==> src/rtl/bht_assoc_lru.sv <==
// Fully-associative branch history table with per-entry target storage.
// Fetch looks up combinationally by pc_r; execute writes outcomes via op.
// Replacement is true LRU over per-entry age counters (a permutation of
// 0..NITEM-1, 0 = most recently touched).

// Per-entry tag compare for the read and write ports.
module bht_assoc_lru_entry #(
  parameter int ADDR_NBIT = 10
) (
  input  logic                 vld,
  input  logic [ADDR_NBIT-1:0] pc,
  input  logic [ADDR_NBIT-1:0] pc_r,
  input  logic [ADDR_NBIT-1:0] pc_w,
  output logic                 match_r,
  output logic                 match_w
);
  assign match_r = vld && (pc == pc_r);
  assign match_w = vld && (pc == pc_w);
endmodule

module bht_assoc_lru #(
  parameter int ADDR_NBIT = 10,
  parameter int IDX_NBIT  = 3,
  parameter int CNT_NBIT  = 2
) (
  input  logic                 clk,
  input  logic                 rst_n,
  input  logic                 flush,
  input  logic [2:0]           op,
  input  logic [ADDR_NBIT-1:0] pc_r,
  input  logic [ADDR_NBIT-1:0] pc_w,
  input  logic [ADDR_NBIT-1:0] dst_w,
  output logic                 hit_r,
  output logic                 take_r,
  output logic [ADDR_NBIT-1:0] dst_r
);
  localparam int NITEM = 2 ** IDX_NBIT;

  localparam logic [2:0] OP_SET = 3'd1;
  localparam logic [2:0] OP_DEC = 3'd2;
  localparam logic [2:0] OP_INC = 3'd3;
  localparam logic [2:0] OP_INV = 3'd4;

  localparam logic [CNT_NBIT-1:0] CNT_MAX = {CNT_NBIT{1'b1}};
  localparam logic [CNT_NBIT-1:0] CNT_MID = CNT_NBIT'(1) << (CNT_NBIT - 1);
  localparam logic [IDX_NBIT-1:0] AGE_OLD = {IDX_NBIT{1'b1}};

  logic [NITEM-1:0]                vld_q;
  logic [NITEM-1:0][ADDR_NBIT-1:0] pc_q;
  logic [NITEM-1:0][ADDR_NBIT-1:0] dst_q;
  logic [NITEM-1:0][CNT_NBIT-1:0]  cnt_q;
  logic [NITEM-1:0][IDX_NBIT-1:0]  age_q;

  logic [NITEM-1:0] match_r, match_w;

  for (genvar g = 0; g < NITEM; g++) begin : g_ent
    bht_assoc_lru_entry #(.ADDR_NBIT(ADDR_NBIT)) u_ent (
      .vld     (vld_q[g]),
      .pc      (pc_q[g]),
      .pc_r    (pc_r),
      .pc_w    (pc_w),
      .match_r (match_r[g]),
      .match_w (match_w[g])
    );
  end

  // Read mux: at most one entry matches, so an OR of masked fields suffices.
  always_comb begin
    dst_r  = '0;
    take_r = 1'b0;
    for (int i = 0; i < NITEM; i++) begin
      if (match_r[i]) begin
        dst_r  = dst_r | dst_q[i];
        take_r = take_r | cnt_q[i][CNT_NBIT-1];
      end
    end
  end
  assign hit_r = |match_r;

  logic                 hit_w;
  logic [IDX_NBIT-1:0]  hit_idx, victim, tgt;
  logic [IDX_NBIT-1:0]  tgt_age;
  logic [CNT_NBIT-1:0]  tgt_cnt, cnt_nxt;
  logic                 do_write, do_inv;

  // Victim: lowest invalid entry, else the oldest; descending scan so the
  // lowest invalid index overrides the age pick.
  always_comb begin
    hit_idx = '0;
    victim  = '0;
    for (int i = 0; i < NITEM; i++) begin
      if (match_w[i])         hit_idx = IDX_NBIT'(i);
      if (age_q[i] == AGE_OLD) victim = IDX_NBIT'(i);
    end
    for (int i = NITEM - 1; i >= 0; i--) begin
      if (!vld_q[i]) victim = IDX_NBIT'(i);
    end
  end

  assign hit_w    = |match_w;
  assign tgt      = hit_w ? hit_idx : victim;
  assign tgt_age  = age_q[tgt];
  assign tgt_cnt  = cnt_q[tgt];
  assign do_write = !flush && (op == OP_SET || op == OP_DEC || op == OP_INC);
  assign do_inv   = !flush && (op == OP_INV) && hit_w;

  // New counter value for the target entry.
  always_comb begin
    cnt_nxt = CNT_MAX;
    case (op)
      OP_INC:  cnt_nxt = !hit_w ? CNT_MID
                       : (tgt_cnt == CNT_MAX) ? CNT_MAX : tgt_cnt + 1'b1;
      OP_DEC:  cnt_nxt = !hit_w ? CNT_MID - 1'b1
                       : (tgt_cnt == '0) ? '0 : tgt_cnt - 1'b1;
      default: cnt_nxt = CNT_MAX;
    endcase
  end

  // Valid bits and LRU ages: reset-held control state.
  always_ff @(posedge clk or negedge rst_n) begin
    if (!rst_n) begin
      vld_q <= '0;
      for (int i = 0; i < NITEM; i++) age_q[i] <= IDX_NBIT'(i);
    end else if (flush) begin
      vld_q <= '0;
    end else if (do_inv) begin
      vld_q[tgt] <= 1'b0;
    end else if (do_write) begin
      vld_q[tgt] <= 1'b1;
      for (int i = 0; i < NITEM; i++) begin
        if (IDX_NBIT'(i) == tgt)     age_q[i] <= '0;
        else if (age_q[i] < tgt_age) age_q[i] <= age_q[i] + 1'b1;
      end
    end
  end

  // Payload fields carry no reset; they are meaningless while vld is low.
  always_ff @(posedge clk) begin
    if (rst_n && do_write) begin
      pc_q[tgt]  <= pc_w;
      dst_q[tgt] <= dst_w;
      cnt_q[tgt] <= cnt_nxt;
    end
  end
endmodule

==> config.mk <==
export PLATFORM = asap7
export DESIGN_NAME = bht_assoc_lru
export DESIGN_NICKNAME = d
export VERILOG_FILES = /design/src/rtl/bht_assoc_lru.sv
export SDC_FILE = /design/constraint.sdc
export NUM_CORES = 1
export LEC_CHECK = 0
export ABC_AREA = 1
export BUFFER_PORTS_ARGS = -buffer_cell BUFx2_ASAP7_75t_R
export CELL_PAD_IN_SITES_DETAIL_PLACEMENT = 0
export CELL_PAD_IN_SITES_GLOBAL_PLACEMENT = 1
export CORE_ASPECT_RATIO = 0.6
export CORE_MARGIN = 0.75
export CORE_UTILIZATION = 40
export CORNER = WC
export DETAILED_ROUTE_END_ITERATION = 12
export PLACE_DENSITY_LB_ADDON = 0.1
export SYNTH_ARGS = -nofsm -noshare
export SYNTH_HDL_FRONTEND = slang
export SYNTH_HIERARCHICAL = 1
export SYNTH_MINIMUM_KEEP_SIZE = 0
export SYNTH_SLANG_ARGS = --single-unit
==> constraint.sdc <==
# times in ps, capacitances in fF
create_clock -name clk -period 1740 [get_ports clk]
set_clock_uncertainty 15 [all_clocks]
set_input_delay 174 -clock clk [delete_from_list [all_inputs] [get_ports clk]]
set_output_delay 174 -clock clk [all_outputs]
set_load 0.5 [all_outputs]
==> asap7_excerpts/config.mk <==
# Some lines of asap7/config.mk
# A value set with ?= is a default, which the design's own settings replace.
export DONT_USE_CELLS          = *x1p*_ASAP7* *xp*_ASAP7*
export DONT_USE_CELLS          += SDF* ICG*
export MIN_ROUTING_LAYER       ?= M2
export MIN_CLK_ROUTING_LAYER   ?= M4
export MAX_ROUTING_LAYER       ?= M7
==> asap7_excerpts/tech.lef <==
# Some lines of asap7/lef/asap7_tech_1x_201209.lef
LAYER M1
  TYPE ROUTING ;
  DIRECTION VERTICAL ;
  PITCH 0.036 ;
  WIDTH 0.018 ;
END M1
LAYER M2
  TYPE ROUTING ;
  DIRECTION HORIZONTAL ;
  WIDTH 0.018 ;
  PITCH 0.045 0.036 ;
END M2
LAYER M3
  TYPE ROUTING ;
  DIRECTION VERTICAL ;
  PITCH 0.036 ;
  WIDTH 0.018 ;
END M3
LAYER M4
  TYPE ROUTING ;
  DIRECTION HORIZONTAL ;
  PITCH 0.048 ;
  WIDTH 0.024 ;
END M4
LAYER M5
  TYPE ROUTING ;
  DIRECTION VERTICAL ;
  PITCH 0.048 ;
  WIDTH 0.024 ;
END M5
LAYER M6
  TYPE ROUTING ;
  DIRECTION HORIZONTAL ;
  PITCH 0.064 ;
  WIDTH 0.032 ;
END M6
LAYER M7
  TYPE ROUTING ;
  DIRECTION VERTICAL ;
  PITCH 0.064 ;
  WIDTH 0.032 ;
  TYPE ROUTING ;
  DIRECTION VERTICAL ;
END M7
# Some lines of asap7/lef/asap7sc7p5t_28_R_1x_220121a.lef
SITE asap7sc7p5t
  CLASS CORE ;
  SIZE 0.054 BY 0.270 ;
END asap7sc7p5t
==> asap7_excerpts/setRC.tcl <==
# Some lines of asap7/setRC.tcl
# kohm/um and fF/um, for estimates until the routed wires are extracted.
set_layer_rc -layer M2 -resistance 4.62311E-02 -capacitance 1.84542E-01
set_layer_rc -layer M3 -resistance 3.63251E-02 -capacitance 1.53955E-01
set_layer_rc -layer M4 -resistance 2.03083E-02 -capacitance 1.89434E-01
set_layer_rc -layer M5 -resistance 1.93005E-02 -capacitance 1.71593E-01
set_layer_rc -layer M6 -resistance 1.18619E-02 -capacitance 1.76146E-01
set_layer_rc -layer M7 -resistance 1.25311E-02 -capacitance 1.47030E-01
set_wire_rc -signal -resistance 3.23151E-02 -capacitance 1.73323E-01
set_wire_rc -clock -resistance 5.13971E-02 -capacitance 1.44549E-01
==> asap7_excerpts/cells.lib <==
/* Excerpt of the cell library that the flow read, with its values unchanged. Cells: for some kinds
   of gate, the type with the most instances after synthesis of run 1. It also covers part of the
   worst setup path after synthesis of run 1. Some of that path's arcs have their delay table, with
   only the index points near the path's slews and loads. Units and nominal conditions, the same in
   each file, are given once. Other cells, attributes and tables are omitted. */
/* asap7/lib/NLDM/asap7sc7p5t_AO_RVT_SS_nldm_211120.lib.gz */
library (asap7sc7p5t_AO_RVT_SS_nldm_211120) {
  delay_model : table_lookup;
  capacitive_load_unit (1,ff);
  leakage_power_unit : "1pW";
  time_unit : "1ps";
  voltage_unit : "1V";
  input_threshold_pct_fall : 50;
  input_threshold_pct_rise : 50;
  nom_temperature : 100;
  nom_voltage : 0.63;
  output_threshold_pct_fall : 50;
  output_threshold_pct_rise : 50;
  slew_lower_threshold_pct_fall : 10;
  slew_lower_threshold_pct_rise : 10;
  slew_upper_threshold_pct_fall : 90;
  slew_upper_threshold_pct_rise : 90;
  operating_conditions (PVT_0P63V_100C) {
    process : 1;
    temperature : 100;
    voltage : 0.63;
  }
  lu_table_template (delay_template_7x7_x1) {
    variable_1 : input_net_transition;
    variable_2 : total_output_net_capacitance;
  }
  cell (AO21x1_ASAP7_75t_R) {
    area : 0.08748;
    leakage_power () {
      value : 1595.57;
    }
    pin (Y) {
      direction : output;
      function : "(A1 * A2) + (B)";
    }
    pin (A1) {
      direction : input;
      capacitance : 0.514506;
    }
    pin (A2) {
      direction : input;
      capacitance : 0.528252;
    }
    pin (B) {
      direction : input;
      capacitance : 0.529141;
    }
  }
  cell (AOI21x1_ASAP7_75t_R) {
    area : 0.11664;
    pin (Y) {
      direction : output;
      function : "(!A1 * !B) + (!A2 * !B)";
      timing () {
        related_pin : "A1";
        timing_sense : negative_unate;
        timing_type : combinational;
        cell_rise (delay_template_7x7_x1) {
          index_1 ("10, 20, 40");
          index_2 ("0.72, 1.44, 2.88");
          values ( \
            "15.7095, 20.5111, 29.8034", \
            "18.0804, 22.9073, 32.2839", \
            "21.5428, 27.2015, 37.0366" \
          );
        }
      }
    }
    pin (A1) {
      direction : input;
      capacitance : 1.02945;
    }
    pin (A2) {
      direction : input;
      capacitance : 0.885352;
    }
    pin (B) {
      direction : input;
      capacitance : 1.06635;
    }
  }
}
/* asap7/lib/NLDM/asap7sc7p5t_INVBUF_RVT_SS_nldm_220122.lib.gz */
library (asap7sc7p5t_INVBUF_RVT_SS_nldm_211120) {
  lu_table_template (delay_template_7x7_x1) {
    variable_1 : input_net_transition;
    variable_2 : total_output_net_capacitance;
  }
  cell (BUFx12f_ASAP7_75t_R) {
    area : 0.26244;
    pin (Y) {
      direction : output;
      function : "A";
      timing () {
        related_pin : "A";
        timing_sense : positive_unate;
        timing_type : combinational;
        cell_fall (delay_template_7x7_x1) {
          index_1 ("10, 20, 40, 80");
          index_2 ("5.76, 11.52, 23.04");
          values ( \
            "25.4986, 28.969, 34.8363", \
            "29.0593, 32.5401, 38.3437", \
            "35.9052, 39.4659, 45.3064", \
            "45.8674, 49.6192, 55.7432" \
          );
        }
      }
    }
    pin (A) {
      direction : input;
      capacitance : 2.17579;
    }
  }
  cell (INVx1_ASAP7_75t_R) {
    area : 0.04374;
    leakage_power () {
      value : 707.158;
    }
    pin (Y) {
      direction : output;
      function : "!A";
    }
    pin (A) {
      direction : input;
      capacitance : 0.578766;
    }
  }
}
/* asap7/lib/NLDM/asap7sc7p5t_SIMPLE_RVT_SS_nldm_211120.lib.gz */
library (asap7sc7p5t_SIMPLE_RVT_SS_nldm_211120) {
  lu_table_template (delay_template_7x7_x1) {
    variable_1 : input_net_transition;
    variable_2 : total_output_net_capacitance;
  }
  cell (NAND2x1_ASAP7_75t_R) {
    area : 0.08748;
    pin (Y) {
      direction : output;
      function : "(!A) + (!B)";
      timing () {
        related_pin : "B";
        timing_sense : negative_unate;
        timing_type : combinational;
        cell_rise (delay_template_7x7_x1) {
          index_1 ("10, 20");
          index_2 ("0.72, 1.44");
          values ( \
            "13.9611, 18.9133", \
            "17.548, 22.3197" \
          );
        }
      }
    }
    pin (A) {
      direction : input;
      capacitance : 0.924899;
    }
    pin (B) {
      direction : input;
      capacitance : 0.924444;
    }
  }
  cell (NOR2x1_ASAP7_75t_R) {
    area : 0.08748;
    leakage_power () {
      value : 1352.53;
    }
    pin (Y) {
      direction : output;
      function : "(!A * !B)";
      timing () {
        related_pin : "A";
        timing_sense : negative_unate;
        timing_type : combinational;
        cell_rise (delay_template_7x7_x1) {
          index_1 ("20, 40");
          index_2 ("0.72, 1.44, 2.88, 5.76");
          values ( \
            "18.4022, 23.1218, 32.4145, 50.7577", \
            "22.2957, 27.9085, 37.6717, 56.067" \
          );
        }
      }
    }
    pin (A) {
      direction : input;
      capacitance : 0.940205;
    }
    pin (B) {
      direction : input;
      capacitance : 0.955654;
    }
  }
}
# == Cells and area after synthesis of run 1, for the excerpt's cell types ==
# synth_cell_usage
lib_cell,n,total_area_um2
NOR2x1,282,24.669
INVx1,269,11.766
AO21x1,199,17.409
NAND2x1,133,11.635
AOI21x1,88,10.264
BUFx12f,3,0.787
other types (33),854,141.295
all cells,1828,217.825

# == Worst setup path after synthesis of run 1, arc by arc ==
# No wires, ideal clock.
# synth_launch
kind,input -> register
input_arrival_ps,174.0
# synth_arcs
lib_cell,pins,edges,in_slew_ps,fanout,output_load_fF,cell_delay_ps
INVx2,A to Y,fall to rise,0.0,2,1.82,8.8
NAND2x1,B to Y,rise to fall,14.9,1,0.89,13.0
NAND2x1,A to Y,fall to rise,21.3,1,0.91,22.0
NOR2x1,A to Y,rise to fall,25.2,1,0.92,20.2
NAND2x1,B to Y,fall to rise,20.0,1,1.16,20.5
NOR3x1,B to Y,rise to fall,29.6,2,1.52,27.2
NOR2x1,A to Y,fall to rise,33.3,2,2.28,31.9
AND2x2,B to Y,rise to rise,42.8,2,1.13,38.6
AND4x1,A to Y,rise to rise,17.1,3,2.18,54.0
AND2x2,B to Y,rise to rise,42.9,2,1.60,40.5
AOI21x1,A1 to Y,rise to fall,20.3,1,1.12,17.9
BUFx6f,A to Y,fall to fall,22.2,10,12.48,39.4
BUFx12f,A to Y,fall to fall,28.1,10,10.38,34.6
NAND2x1,B to Y,fall to rise,17.2,1,1.02,18.5
AOI21x1,A1 to Y,rise to fall,33.3,1,1.02,21.0
OAI21x1,A1 to Y,fall to rise,22.8,9,9.12,74.0
AND2x4,A to Y,rise to rise,138.1,8,6.99,59.2
OAI21x1,A2 to Y,rise to fall,35.2,1,1.03,19.5
AOI21x1,A1 to Y,fall to rise,27.2,3,2.62,32.3
OAI21x1,A2 to Y,rise to fall,49.5,1,1.73,25.9
NAND2x2,A to Y,fall to rise,39.7,1,0.53,23.3
# synth_path_end
t_arrival_ps,816.2
required_ps,1688.4
path_slack_ps,872.2

==> summary.md, run 1 <==
| Metric | Value |
|---|---|
| HPWL Detailed | `3870 um` |
| Worst hold-check path type | `in2async` |
| CTS tree | `done` |
| Slew headroom | `0.217` |
| M2 wire length | `2810 um` |
| Detailed Route Iter0 Violations | `290` |
| Gpl congestion | `0.582` |
| Die height | `19.6 um` |
| Min Tclk post-route | `1092 ps` |
| Post-cts repair resize count | `0` |
| FP Rows | `66` |
| Syn Inst Count | `1828` |
| Primary FF master, synth | `DFFHQNx1` |
| Total Power | `461 uW` |
| Number of remaining DRC errors | `0` |
| CP max FO | `30` |
| Drt via density | `7.62` |
| Port bufs | `47` |
| Post-synthesis sequential area ratio | `0.291` |
| Wire per inst | `2.74 um` |
| # IOs | `48` |
| Critical Path AT | `1185 ps` |
| Share of cells above drive strength 1 | `0.151` |
| Async set-reset flop share out of synthesis | `0.154` |
| Worst vdd ir | `0.685 mV` |
| Crit share post-route | `0.628` |
| Pwr Density | `2030 nW/um^2` |
| Gr usage total | `0.107` |
| Post-Syn Area | `218 sq um` |
| Root Buffer | `BUFx8` |
| Worst Max-Slew Pin Slew | `251 ps` |
| Die width | `31.6 um` |
| Largest net degree at the start of global routing | `45` |
| Final Max Tran Viols | `0` |
| Final setup vio count | `0` |
| Post-CTS setup buffer count | `0` |
| Num CTS Buffers | `14` |
| Synth Register Bits | `208` |
| Final hold vios | `0` |
| Final #Nets | `1898` |
| DR pass1 iterations | `6` |
| First-pass GRT wire length | `8160 um` |
| Setup TNS | `0 ps` |
| CP Data Required Time | `1832 ps` |
| Synth warnings | `40` |
| Routed wl M4 | `464 um` |
| Peak Freq | `916 MHz` |
| Static leakage | `2560 nW` |
| Most frequent cells in the layout | `282 x NOR2x1, 268 x INVx1, 199 x AO21x1` |
| Vias | `15508` |
| Synthesis-to-layout area growth | `4.21%` |
| Status | `complete, no violations` |
| # H-tree levels | `1` |
| Core area | `536 sq um` |
| Max-cap violations | `0` |
| Remaining antenna violation count | `0` |
| Hold Buf Count CTS | `0` |
| CTS max path bufs | `3` |
| Worst-path clk slew | `24 ps` |
| Number of antenna diodes | `0` |
| Synth unique cells | `39` |
| Total congestion overflow | `0` |
| Die ar. | `619 sq um` |
| WS Path Type | `in2reg` |
| Clock latency on the worst-skew pair | `123 ps` |
| CTS sink count | `208` |
| RSZ-0062 raised after global routing | `false` |
| Vias in the first global route | `13209` |
| Final wirelength | `5580 um` |
| Startpoint types | `input pin` |
| Synth Area per Inst | `0.119 sq um` |
| Commonest non-fill, non-tap cell in the layout | `NOR2x1` |
| CP Capture Type | `register` |
| Initial core utilization | `0.406` |
| DR WL M3 | `2250 um` |
[flip-flops by register name (all words and copies together), names as in the netlist]
| register | count |
|---|---|
| vld_q | 8 |
| cnt_q | 16 |
| dst_q | 80 |
| pc_q | 80 |
| age_q | 24 |
[through the flow]
stage	hold slack [ps]	cells	setup slack (ps)	area, sq um	util
3_3_place_gp	80.8	2012	541	221	0.413
6_report	63.5	2036	648	227	0.424
5_1_grt	64.4	2036	602	227	0.424
2_1_floorplan	78.9	1859	872	219	-
3_5_place_dp	81.1	2012	532	221	0.413
4_1_cts	63.6	2036	650	227	0.424
[worst max-delay path: stages]
cell and delay, ps:
BUFx2 92, INVx1 40, OAI22x1 29, NOR2x1 30, NAND2x1 25, NOR3x1 27
NOR2x1 33, AND2x2 41, AND4x1 58, AND2x2 43, AOI21x1 47, BUFx2 88
NOR2x2 52, AND3x1 141, BUFx2 147, NOR2x1 43, AO21x1 39
[layout make-up]
class / instances / area [sq um]
flip-flops and latches: 208 / 63.5
well taps: 166 / 4.84
repair buffers: 64 / 4.71
tie cells: 32 / 1.40
clock inverters: 5 / 0.758
fillers: 2803 / 309
multi-input cells: 1200 / 131
clock buffers: 19 / 4.83
inverters: 342 / 16.1
[power by group]
group          total, mW  switching (mW)  internal, mW
Clock             0.0904          0.0434        0.0469
Sequential         0.171          0.0234         0.147
Combinational      0.199           0.120        0.0777
Total              0.461           0.187         0.271
[kinds of logic (layout without fill, tap and decap cells)]
| family | after synthesis | after routing | synth area share |
|---|---|---|---|
| xor+xnor | 73 | 73 | 0.0548 |
| compound gates | 477 | 477 | 0.239 |
| simple gates | 650 | 650 | 0.307 |
| other cells | 1 | 32 | 0.000201 |
| flops | 208 | 208 | 0.291 |
| buf+inv | 419 | 430 | 0.108 |
[synthesized netlist by cell type, types with 2 or more instances]
library cell	n	share of area
NOR2x1	282	0.11
INVx1	269	0.054
AO21x1	199	0.080
DFFHQNx1	176	0.24
NAND2x1	133	0.053
AOI21x1	88	0.047
OAI21x1	86	0.046
AND3x1	74	0.030
OAI22x1	73	0.049
INVx2	68	0.018
NAND3x1	50	0.037
BUFx2	49	0.016
XNOR2x2	48	0.035
NOR3x1	37	0.027
NAND2x2	34	0.023
DFFASRHQNx1	32	0.056
XOR2x1	16	0.013
BUFx6f	13	0.0087
BUFx3	11	0.0044
NOR2x2	11	0.0074
AO22x1	10	0.0060
OR4x1	10	0.0047
XOR2x2	9	0.0066
AO32x1	8	0.0043
OA21x2	8	0.0037
AND2x2	6	0.0024
AOI22x1	5	0.0033
AND4x1	3	0.0014
BUFx12f	3	0.0036
INVx3	3	0.0010
NOR3x2	3	0.0040
INVx4	2	0.00080
OR3x1	2	0.00080
OR5x1	2	0.0011
[worst paths after layout]
kind	from	endpoint	slack, ps	depth (start not counted)
worst max-delay path	pc_w[6]	pc_q[53]	648	17
worst max register to register	vld_q[5]	pc_q[53]	667	17
worst min register to register	dst_q[2]	dst_q[2]	82	2
worst min-delay path	rst_n	age_q[4]	64	1
max in group asynchronous	rst_n	age_q[7]	1458	2
min in group clk	dst_q[2]	dst_q[2]	82	2
[per-layer routing]
layer  part of all wire  vias to the layer above  GRT usage
M1                    -                     5862          -
M2                 0.50                     8792      0.311
M3                 0.40                      798      0.179
M4                0.083                       56     0.0272
M5                0.011                        0    0.00758
M6                    0                        0          0
M7                    0                        -          0
(Power assumes the default switching activity.)
==> inputs of run 2 (changes only) <==
Settings changed: ABC_AREA 1 to 0.
Clock period 1740 ps to 1140 ps, I/O delays scaled along.
==> run 2 against run 1 <==
Core utilization about the same. Critical path depth decreased by 3. Design area decreased by 12%. Register-to-register slack got worse by 520 ps. Sequential share of layout area increased by 3.8 points. Sequential cell count unchanged. Synthesized cell count decreased by 17%.
==> summary.md, run 2 <==
| Metric | Value |
|---|---|
| Worst-path clk slew | `22 ps (-2 ps)` |
| Commonest non-fill, non-tap cell in the layout | `INVx1` |
| CP Capture Type | `register` |
| Gpl congestion | `0.580 (-0.46%)` |
| Switching Fraction | `0.295 (-0.111)` |
| Die ar. | `545 sq um (-12%)` |
| Most numerous cell in the Yosys netlist | `INVx1` |
| CTS max path bufs | `3 (unchanged)` |
| WS Path Type | `reg2reg` |
| Setup TNS | `0 ps (unchanged)` |
| Worst Max-Slew Pin Slew | `229 ps (-21.6 ps)` |
| Initial core utilization | `0.404 (-0.00277)` |
| Remaining antenna violation count | `0 (unchanged)` |
| Synth Register Bits | `208 (unchanged)` |
| Worst vdd ir | `0.910 mV (+33%)` |
| Worst setup margin | `146 ps (-501 ps)` |
| Post-Syn Area | `190 sq um (-13%)` |
| Synthesis-to-layout area growth | `5.03%` |
| Top post-synthesis cells by area | `DFFHQNx1 27%, AND3x1 9.3%, AO21x1 8.7%` |
| Largest net degree at the start of global routing | `75 (+67%)` |
| Async set-reset flop share out of synthesis | `0.154 (unchanged)` |
| Total congestion overflow | `0 (unchanged)` |
| Top flop regs | `dst_q: 80 flops, pc_q: 80 flops, age_q: 24 flops` |
| DR pass1 iterations | `4 (-2)` |
| Min Tclk post-route | `994 ps` |
| Worst hold-check path type | `in2async` |
| Status | `complete, no violations` |
| Vias | `14545 (-6.2%)` |
| Post-synthesis sequential area ratio | `0.334 (+0.0425)` |
| Num CTS Buffers | `14 (unchanged)` |
| Root Buffer | `BUFx8` |
| Primary FF master, synth | `DFFHQNx1` |
| Synth warnings | `40 (unchanged)` |
| Final hold vios | `0 (unchanged)` |
| M2 wire length | `2510 um (-11%)` |
| First-pass GRT wire length | `7640 um (-6.4%)` |
| Startpoint types | `register` |
| Total Power | `444 uW (-3.7%)` |
| Final #Nets | `1584 (-17%)` |
| Flop pwr share | `0.456 (+0.085)` |
| CTS sink count | `208 (unchanged)` |
| Synth unique cells | `45 (+15%)` |
| Wire per inst | `3.13 um (+14%)` |
| Design area | `200 sq um (-12%)` |
| Layout Utilization | `0.424 (+0.000429)` |
| Share of cells above drive strength 1 | `0.211 (+0.0599)` |
| Clock power frac | `0.292 (+0.096)` |
| # fillers | `2369 (-15%)` |
| Gr usage total | `0.114 (+0.00707)` |
| # H-tree levels | `1 (unchanged)` |
| Fin Hold WS | `26.5 ps (-37.0 ps)` |
| Final Max Tran Viols | `0 (unchanged)` |
| Layout Cells excl Fill | `1709 (-16%)` |
| Place WS | `52.1 ps (-480 ps)` |
| Detailed Route Iter0 Violations | `435 (+50%)` |
| Routed wl M4 | `608 um (+31%)` |
| FP Rows | `62 (-6.1%)` |
| CTS tree | `done` |
| Static leakage | `2390 nW (-6.4%)` |
| Vias in the first global route | `11947 (-9.6%)` |
| Sw power | `131 uW (-30%)` |
| Critical Path AT | `1058 ps (-126 ps)` |
| Placed cell area | `194 sq um (-12%)` |
| Area leader, netlist | `DFFHQNx1` |
| CP Data Required Time | `1205 ps (-628 ps)` |
| Number of remaining DRC errors | `0 (unchanged)` |
| Peak Freq | `1010 MHz` |
| Top-area cell type share of the netlist area | `0.270 (+0.0344)` |
| DR WL M3 | `2140 um (-4.6%)` |
| Clock latency on the worst-skew pair | `120 ps (-4 ps)` |
| Commonest cells post-synth | `259 x INVx1, 203 x AND3x1, 190 x AO21x1` |
| Number of antenna diodes | `0 (unchanged)` |
| Most frequent cells in the layout | `259 x INVx1, 203 x AND3x1, 190 x AO21x1` |
| Final wirelength | `5350 um (-4.2%)` |
| Final setup vio count | `0 (unchanged)` |
| Port bufs | `47 (unchanged)` |
| Die height | `18.4 um (-6.1%)` |
| Core area | `471 sq um (-12%)` |
| Crit share post-route | `0.872` |
| Synth Area per Inst | `0.125 sq um (+5.0%)` |
| Int Power | `311 uW (+14%)` |
| # IOs | `48 (unchanged)` |
| Max-cap violations | `0 (unchanged)` |
| RSZ-0062 raised after global routing | `false` |
| Combinational power share | `0.252 (-0.181)` |
| Drt via density | `8.51 (+12%)` |
| Syn Inst Count | `1520 (-17%)` |
| HPWL Detailed | `3570 um (-7.7%)` |
| Die width | `29.6 um (-6.3%)` |
| Pwr Density | `2220 nW/um^2 (+9.5%)` |
| Post-CTS setup buffer count | `0 (unchanged)` |
| Placed insts | `1686 (-16%)` |
| CP max FO | `14 (-53%)` |
| Slew headroom | `0.284 (+0.0674)` |
run 2: cell count changes in the layout (fill, tap and decap cells not counted), moves of 36 or more:
cell	change
INVx2	-69
NOR2x1	-266
OAI22x1	-71
AND4x1	+37
OAI21x1	-68
AOI21x1	-85
AO22x1	+36
XNOR2x1	+40
AND3x1	+129
NAND3x1	-44
NAND2x1	-113
run 2: area by class of cell:
type	count	area, sq um	area share
clock inverters	3	0.481	0.00241
tie cells	32	1.40	0.00701
multi-input cells	947	107	0.537
repair buffers	86	6.65	0.0333
clock buffers	18	4.62	0.0231
flip-flops and latches	208	63.5	0.318
inverters	259	11.3	0.0567
well taps	156	4.55	0.0228
run 2: path summary, 6_finish.rpt:
check / startpoint / end / slack (ps) / depth (start not counted)
worst min-delay path: rst_n / vld_q[3] / 26 / 3
worst max register to register: vld_q[3] / age_q[0] / 146 / 14
worst min register to register: dst_q[33] / dst_q[33] / 81 / 2
min in group clk: dst_w[9] / dst_q[9] / 46 / 3
worst max-delay path: vld_q[3] / age_q[0] / 146 / 14
max in group asynchronous: rst_n / age_q[20] / 866 / 4
run 2: routing by layer:
layer | vias to the layer above | part of all wire | global-route usage
M1 | 5278 | - | -
M2 | 8178 | 0.47 | 0.322
M3 | 1003 | 0.40 | 0.189
M4 | 82 | 0.11 | 0.0388
M5 | 4 | 0.015 | 0.0110
M6 | 0 | 0.0013 | 0
M7 | - | 0 | 0
run 2: what timing repair did:
item / in CTS / in global routing
hold buffers: 1 / 1
endpoints found under the hold margin: 8 / 3
resized for setup: 0 / 0
endpoints found under the setup margin: 0 / 0
run 2: cells by family (layout without fill, tap and decap cells):
family | after synthesis | count (layout) | share of synthesized area
AOI/OAI and AO/OA | 417 | 417 | 0.257
adders and majority gates | 10 | 10 | 0.00690
other | 1 | 32 | 0.000230
buffers and inverters | 364 | 366 | 0.102
and+or+nand+nor | 408 | 408 | 0.203
DFF | 208 | 208 | 0.334
xor gates and xnor gates | 112 | 112 | 0.0976
run 2: worst max-delay path: stages (launching register included):
cell,delay (ps)
DFFASRHQNx1,117
INVx1,45
OA21x2,37
AND4x1,26
AND4x2,39
OR2x2,47
OR5x1,93
OR4x1,74
OAI21x1,86
OA211x2,69
OR4x1,73
NAND2x2,55
MAJx2,62
OR5x1,78
NAND3x1,30
run 2: power by group through the flow:
| stage | Sequential (mW) | Clock [mW] | Combinational (mW) |
|---|---|---|---|
| floorplan | 0.206 | 0 | 0.0928 |
| global placement | 0.207 | 0 | 0.110 |
| detailed placement | 0.207 | 0 | 0.110 |
| CTS | 0.202 | 0.131 | 0.111 |
| global route | 0.203 | 0.137 | 0.117 |
| finish | 0.202 | 0.130 | 0.112 |
==> inputs of run 3 (changes only) <==
Settings changed: REMOVE_ABC_BUFFERS from default to 1.
==> run 3 against run 2 <==
Combinational power about the same. Design area up 0.10%. Sequential power about the same. Critical endpoint is now age_q[9]. Highest routed layer unchanged.
==> summary.md, run 3 (synthesis gave the netlist of run 2 again) <==
| Metric | Value |
|---|---|
| CP max FO | `14 (unchanged)` |
| FF/Latch Area | `63.5 sq um (unchanged)` |
| Largest net degree at the start of global routing | `85 (+13%)` |
| Startpoint types | `register` |
| Reg2reg end | `age_q[9]` |
| Pwr Density | `2260 nW/um^2 (+1.5%)` |
| Crit share post-route | `0.887 (+0.0153)` |
| Slew headroom | `0.245 (-0.0392)` |
| Worst path cell trace | `INVx1 -> XNOR2x1 -> AND4x1 -> AND4x1 -> AND4x2 -> OR2x2 -> OR5x1 -> AO211x2 -> OAI21x1 -> OA211x2 -> OR4x1 -> NAND2x2 -> MAJx2 -> AND4x1 -> OR3x1` |
| Layout Cells excl Fill | `1711 (+0.12%)` |
| Combinational power share | `0.247 (-0.005)` |
| Worst Max-Slew Pin Slew | `242 ps (+12.6 ps)` |
| CP max stage cell | `OR4x1` |
| Port bufs | `47 (unchanged)` |
| Root Buffer | `BUFx8` |
| # H-tree levels | `1 (unchanged)` |
| Wire per inst | `3.19 um (+1.9%)` |
| Die width | `29.6 um (unchanged)` |
| Placed insts | `1685 (-0.059%)` |
| FP Rows | `62 (unchanged)` |
| First-pass GRT wire length | `7800 um (+2.1%)` |
| Synthesis-to-layout area growth | `5.14%` |
| Status | `complete, no violations` |
| CTS max path bufs | `3 (unchanged)` |
| Core area | `471 sq um (unchanged)` |
| DR pass1 iterations | `4 (unchanged)` |
| Num CTS Buffers | `14 (unchanged)` |
| Worst setup margin | `129 ps (-17.4 ps)` |
| Peak Freq | `989 MHz (-1.7%)` |
| Die ar. | `545 sq um (unchanged)` |
| Flop pwr share | `0.449 (-0.007)` |
| Clock latency on the worst-skew pair | `121 ps (about the same)` |
| Reg2reg setup slack | `129 ps (-17 ps)` |
| Worst-path clk slew | `27 ps (+6 ps)` |
| Final hold vios | `0 (unchanged)` |
| Int Power | `316 uW (+1.8%)` |
| Number of antenna diodes | `0 (unchanged)` |
| Placed cell area | `194 sq um (-0.13%)` |
| Area of the multi-input gates | `107 sq um (unchanged)` |
| Most frequent CP cell | `AND4x1` |
| Worst vdd ir | `1.13 mV (+24%)` |
| Top flop regs | `dst_q: 80 flops, pc_q: 80 flops, age_q: 24 flops` |
| Total congestion overflow | `0 (unchanged)` |
| Drt via density | `8.58 (+0.78%)` |
| R2R depth | `15 (+1)` |
| Remaining antenna violation count | `0 (unchanged)` |
| Final #Nets | `1583 (-0.063%)` |
| Place WS | `49.7 ps (-2.43 ps)` |
| Vias in the first global route | `12153 (+1.7%)` |
| Gr usage total | `0.116 (+0.00203)` |
| Static leakage | `2390 nW (about the same)` |
| WS Path Type | `reg2reg` |
| Clock power frac | `0.305 (+0.013)` |
| # IOs | `48 (unchanged)` |
| Final Max Tran Viols | `0 (unchanged)` |
| Detailed Route Iter0 Violations | `475 (+9.2%)` |
| Gpl congestion | `0.593 (+2.3%)` |
| CP startpoint | `pc_q[66]` |
| Design area | `200 sq um (+0.10%)` |
| Final wirelength | `5460 um (+2.0%)` |
| RSZ-0062 raised after global routing | `false` |
| CTS tree | `done` |
| Commonest non-fill, non-tap cell in the layout | `INVx1` |
| Vias | `14676 (+0.90%)` |
| Setup TNS | `0 ps (unchanged)` |
| Initial core utilization | `0.404 (unchanged)` |
| Total Power | `451 uW (+1.7%)` |
| # fillers | `2478 (+4.6%)` |
| HPWL Detailed | `3730 um (+4.4%)` |
| Slowest stage delay, CP | `105 ps (-13 ps)` |
| Sw power | `133 uW (+1.4%)` |
| CTS sink count | `208 (unchanged)` |
| CP Data Required Time | `1210 ps (+5 ps)` |
| Share of cells above drive strength 1 | `0.212 (+0.00101)` |
| CP Capture Type | `register` |
| Final setup vio count | `0 (unchanged)` |
| Max-cap violations | `0 (unchanged)` |
| Reg2reg start | `pc_q[66]` |
| Number of remaining DRC errors | `0 (unchanged)` |
| Most frequent cells in the layout | `259 x INVx1, 203 x AND3x1, 190 x AO21x1` |
| Worst hold-check path type | `in2async` |
| Switching Fraction | `0.294 (-0.000706)` |
| Min Tclk post-route | `1011 ps (+17.4 ps)` |
| Critical Path AT | `1081 ps (+23 ps)` |
| Die height | `18.4 um (unchanged)` |
run 3: cell types whose count changed in the layout (fill, tap and decap cells not counted), sizes merged:
cell / delta
BUF: +1
INV: +1
run 3: how the worst max path moves through the flow:
stage,depth (start not counted),endpoint,slack [ps]
after detailed placement,15,age_q[9],50
after floorplan,5,cnt_q[1],-155
after CTS,15,age_q[9],144
final,15,age_q[9],129
after global placement,15,cnt_q[2],44
after global routing,15,age_q[0],107
run 3: power by group through the flow:
stage | Combinational [mW] | Clock [mW] | Sequential [mW]
floorplan | 0.0884 | 0 | 0.206
global placement | 0.110 | 0 | 0.208
detailed placement | 0.110 | 0 | 0.208
CTS | 0.110 | 0.139 | 0.202
global route | 0.116 | 0.144 | 0.203
finish | 0.111 | 0.137 | 0.202
run 3: critical path, delay by kind of cell (launching register included):
| family | cells | cell delay (ps) |
|---|---|---|
| flip-flops | 1 | 76 |
| AO/OA/AOI/OAI | 3 | 186 |
| buffers and inverters | 1 | 42 |
| XOR/XNOR | 1 | 45 |
| adder cells (fa/ha/maj) | 1 | 66 |
| AND/OR/NAND/NOR | 9 | 542 |
run 3: final cells by class:
cell class | instances | area share
sequential | 208 | 0.317
clock buffer | 20 | 0.0250
tie | 32 | 0.00700
inverter | 259 | 0.0567
clock inverter | 4 | 0.00277
multi-input combinational | 947 | 0.536
tap | 156 | 0.0228
timing repair buffer | 85 | 0.0320
run 3: routing by layer:
metal	global-route usage	wire, um	vias to the layer above	part of all wire
M1	-	-	5273	-
M2	0.337	2640	8374	0.48
M3	0.193	2190	965	0.40
M4	0.0314	567	62	0.10
M5	0.00877	57	2	0.010
M6	0	2	0	0.00037
M7	0	0	-	0
run 3: per-stage QoR:
stage               utilization  hold WS, ps
floorplan                     -         56.2
global placement          0.412         80.6
detailed placement        0.412         80.5
CTS                       0.424         1.29
global route              0.424         20.5
finish                    0.424         25.2
run 3: what timing repair did:
action / CTS / global route
resized for setup: 0 / 0
endpoints found under the hold margin: 9 / 2
setup buffers: 0 / 0
setup endpoints to repair: 0 / 0
hold buffers: 1 / 1
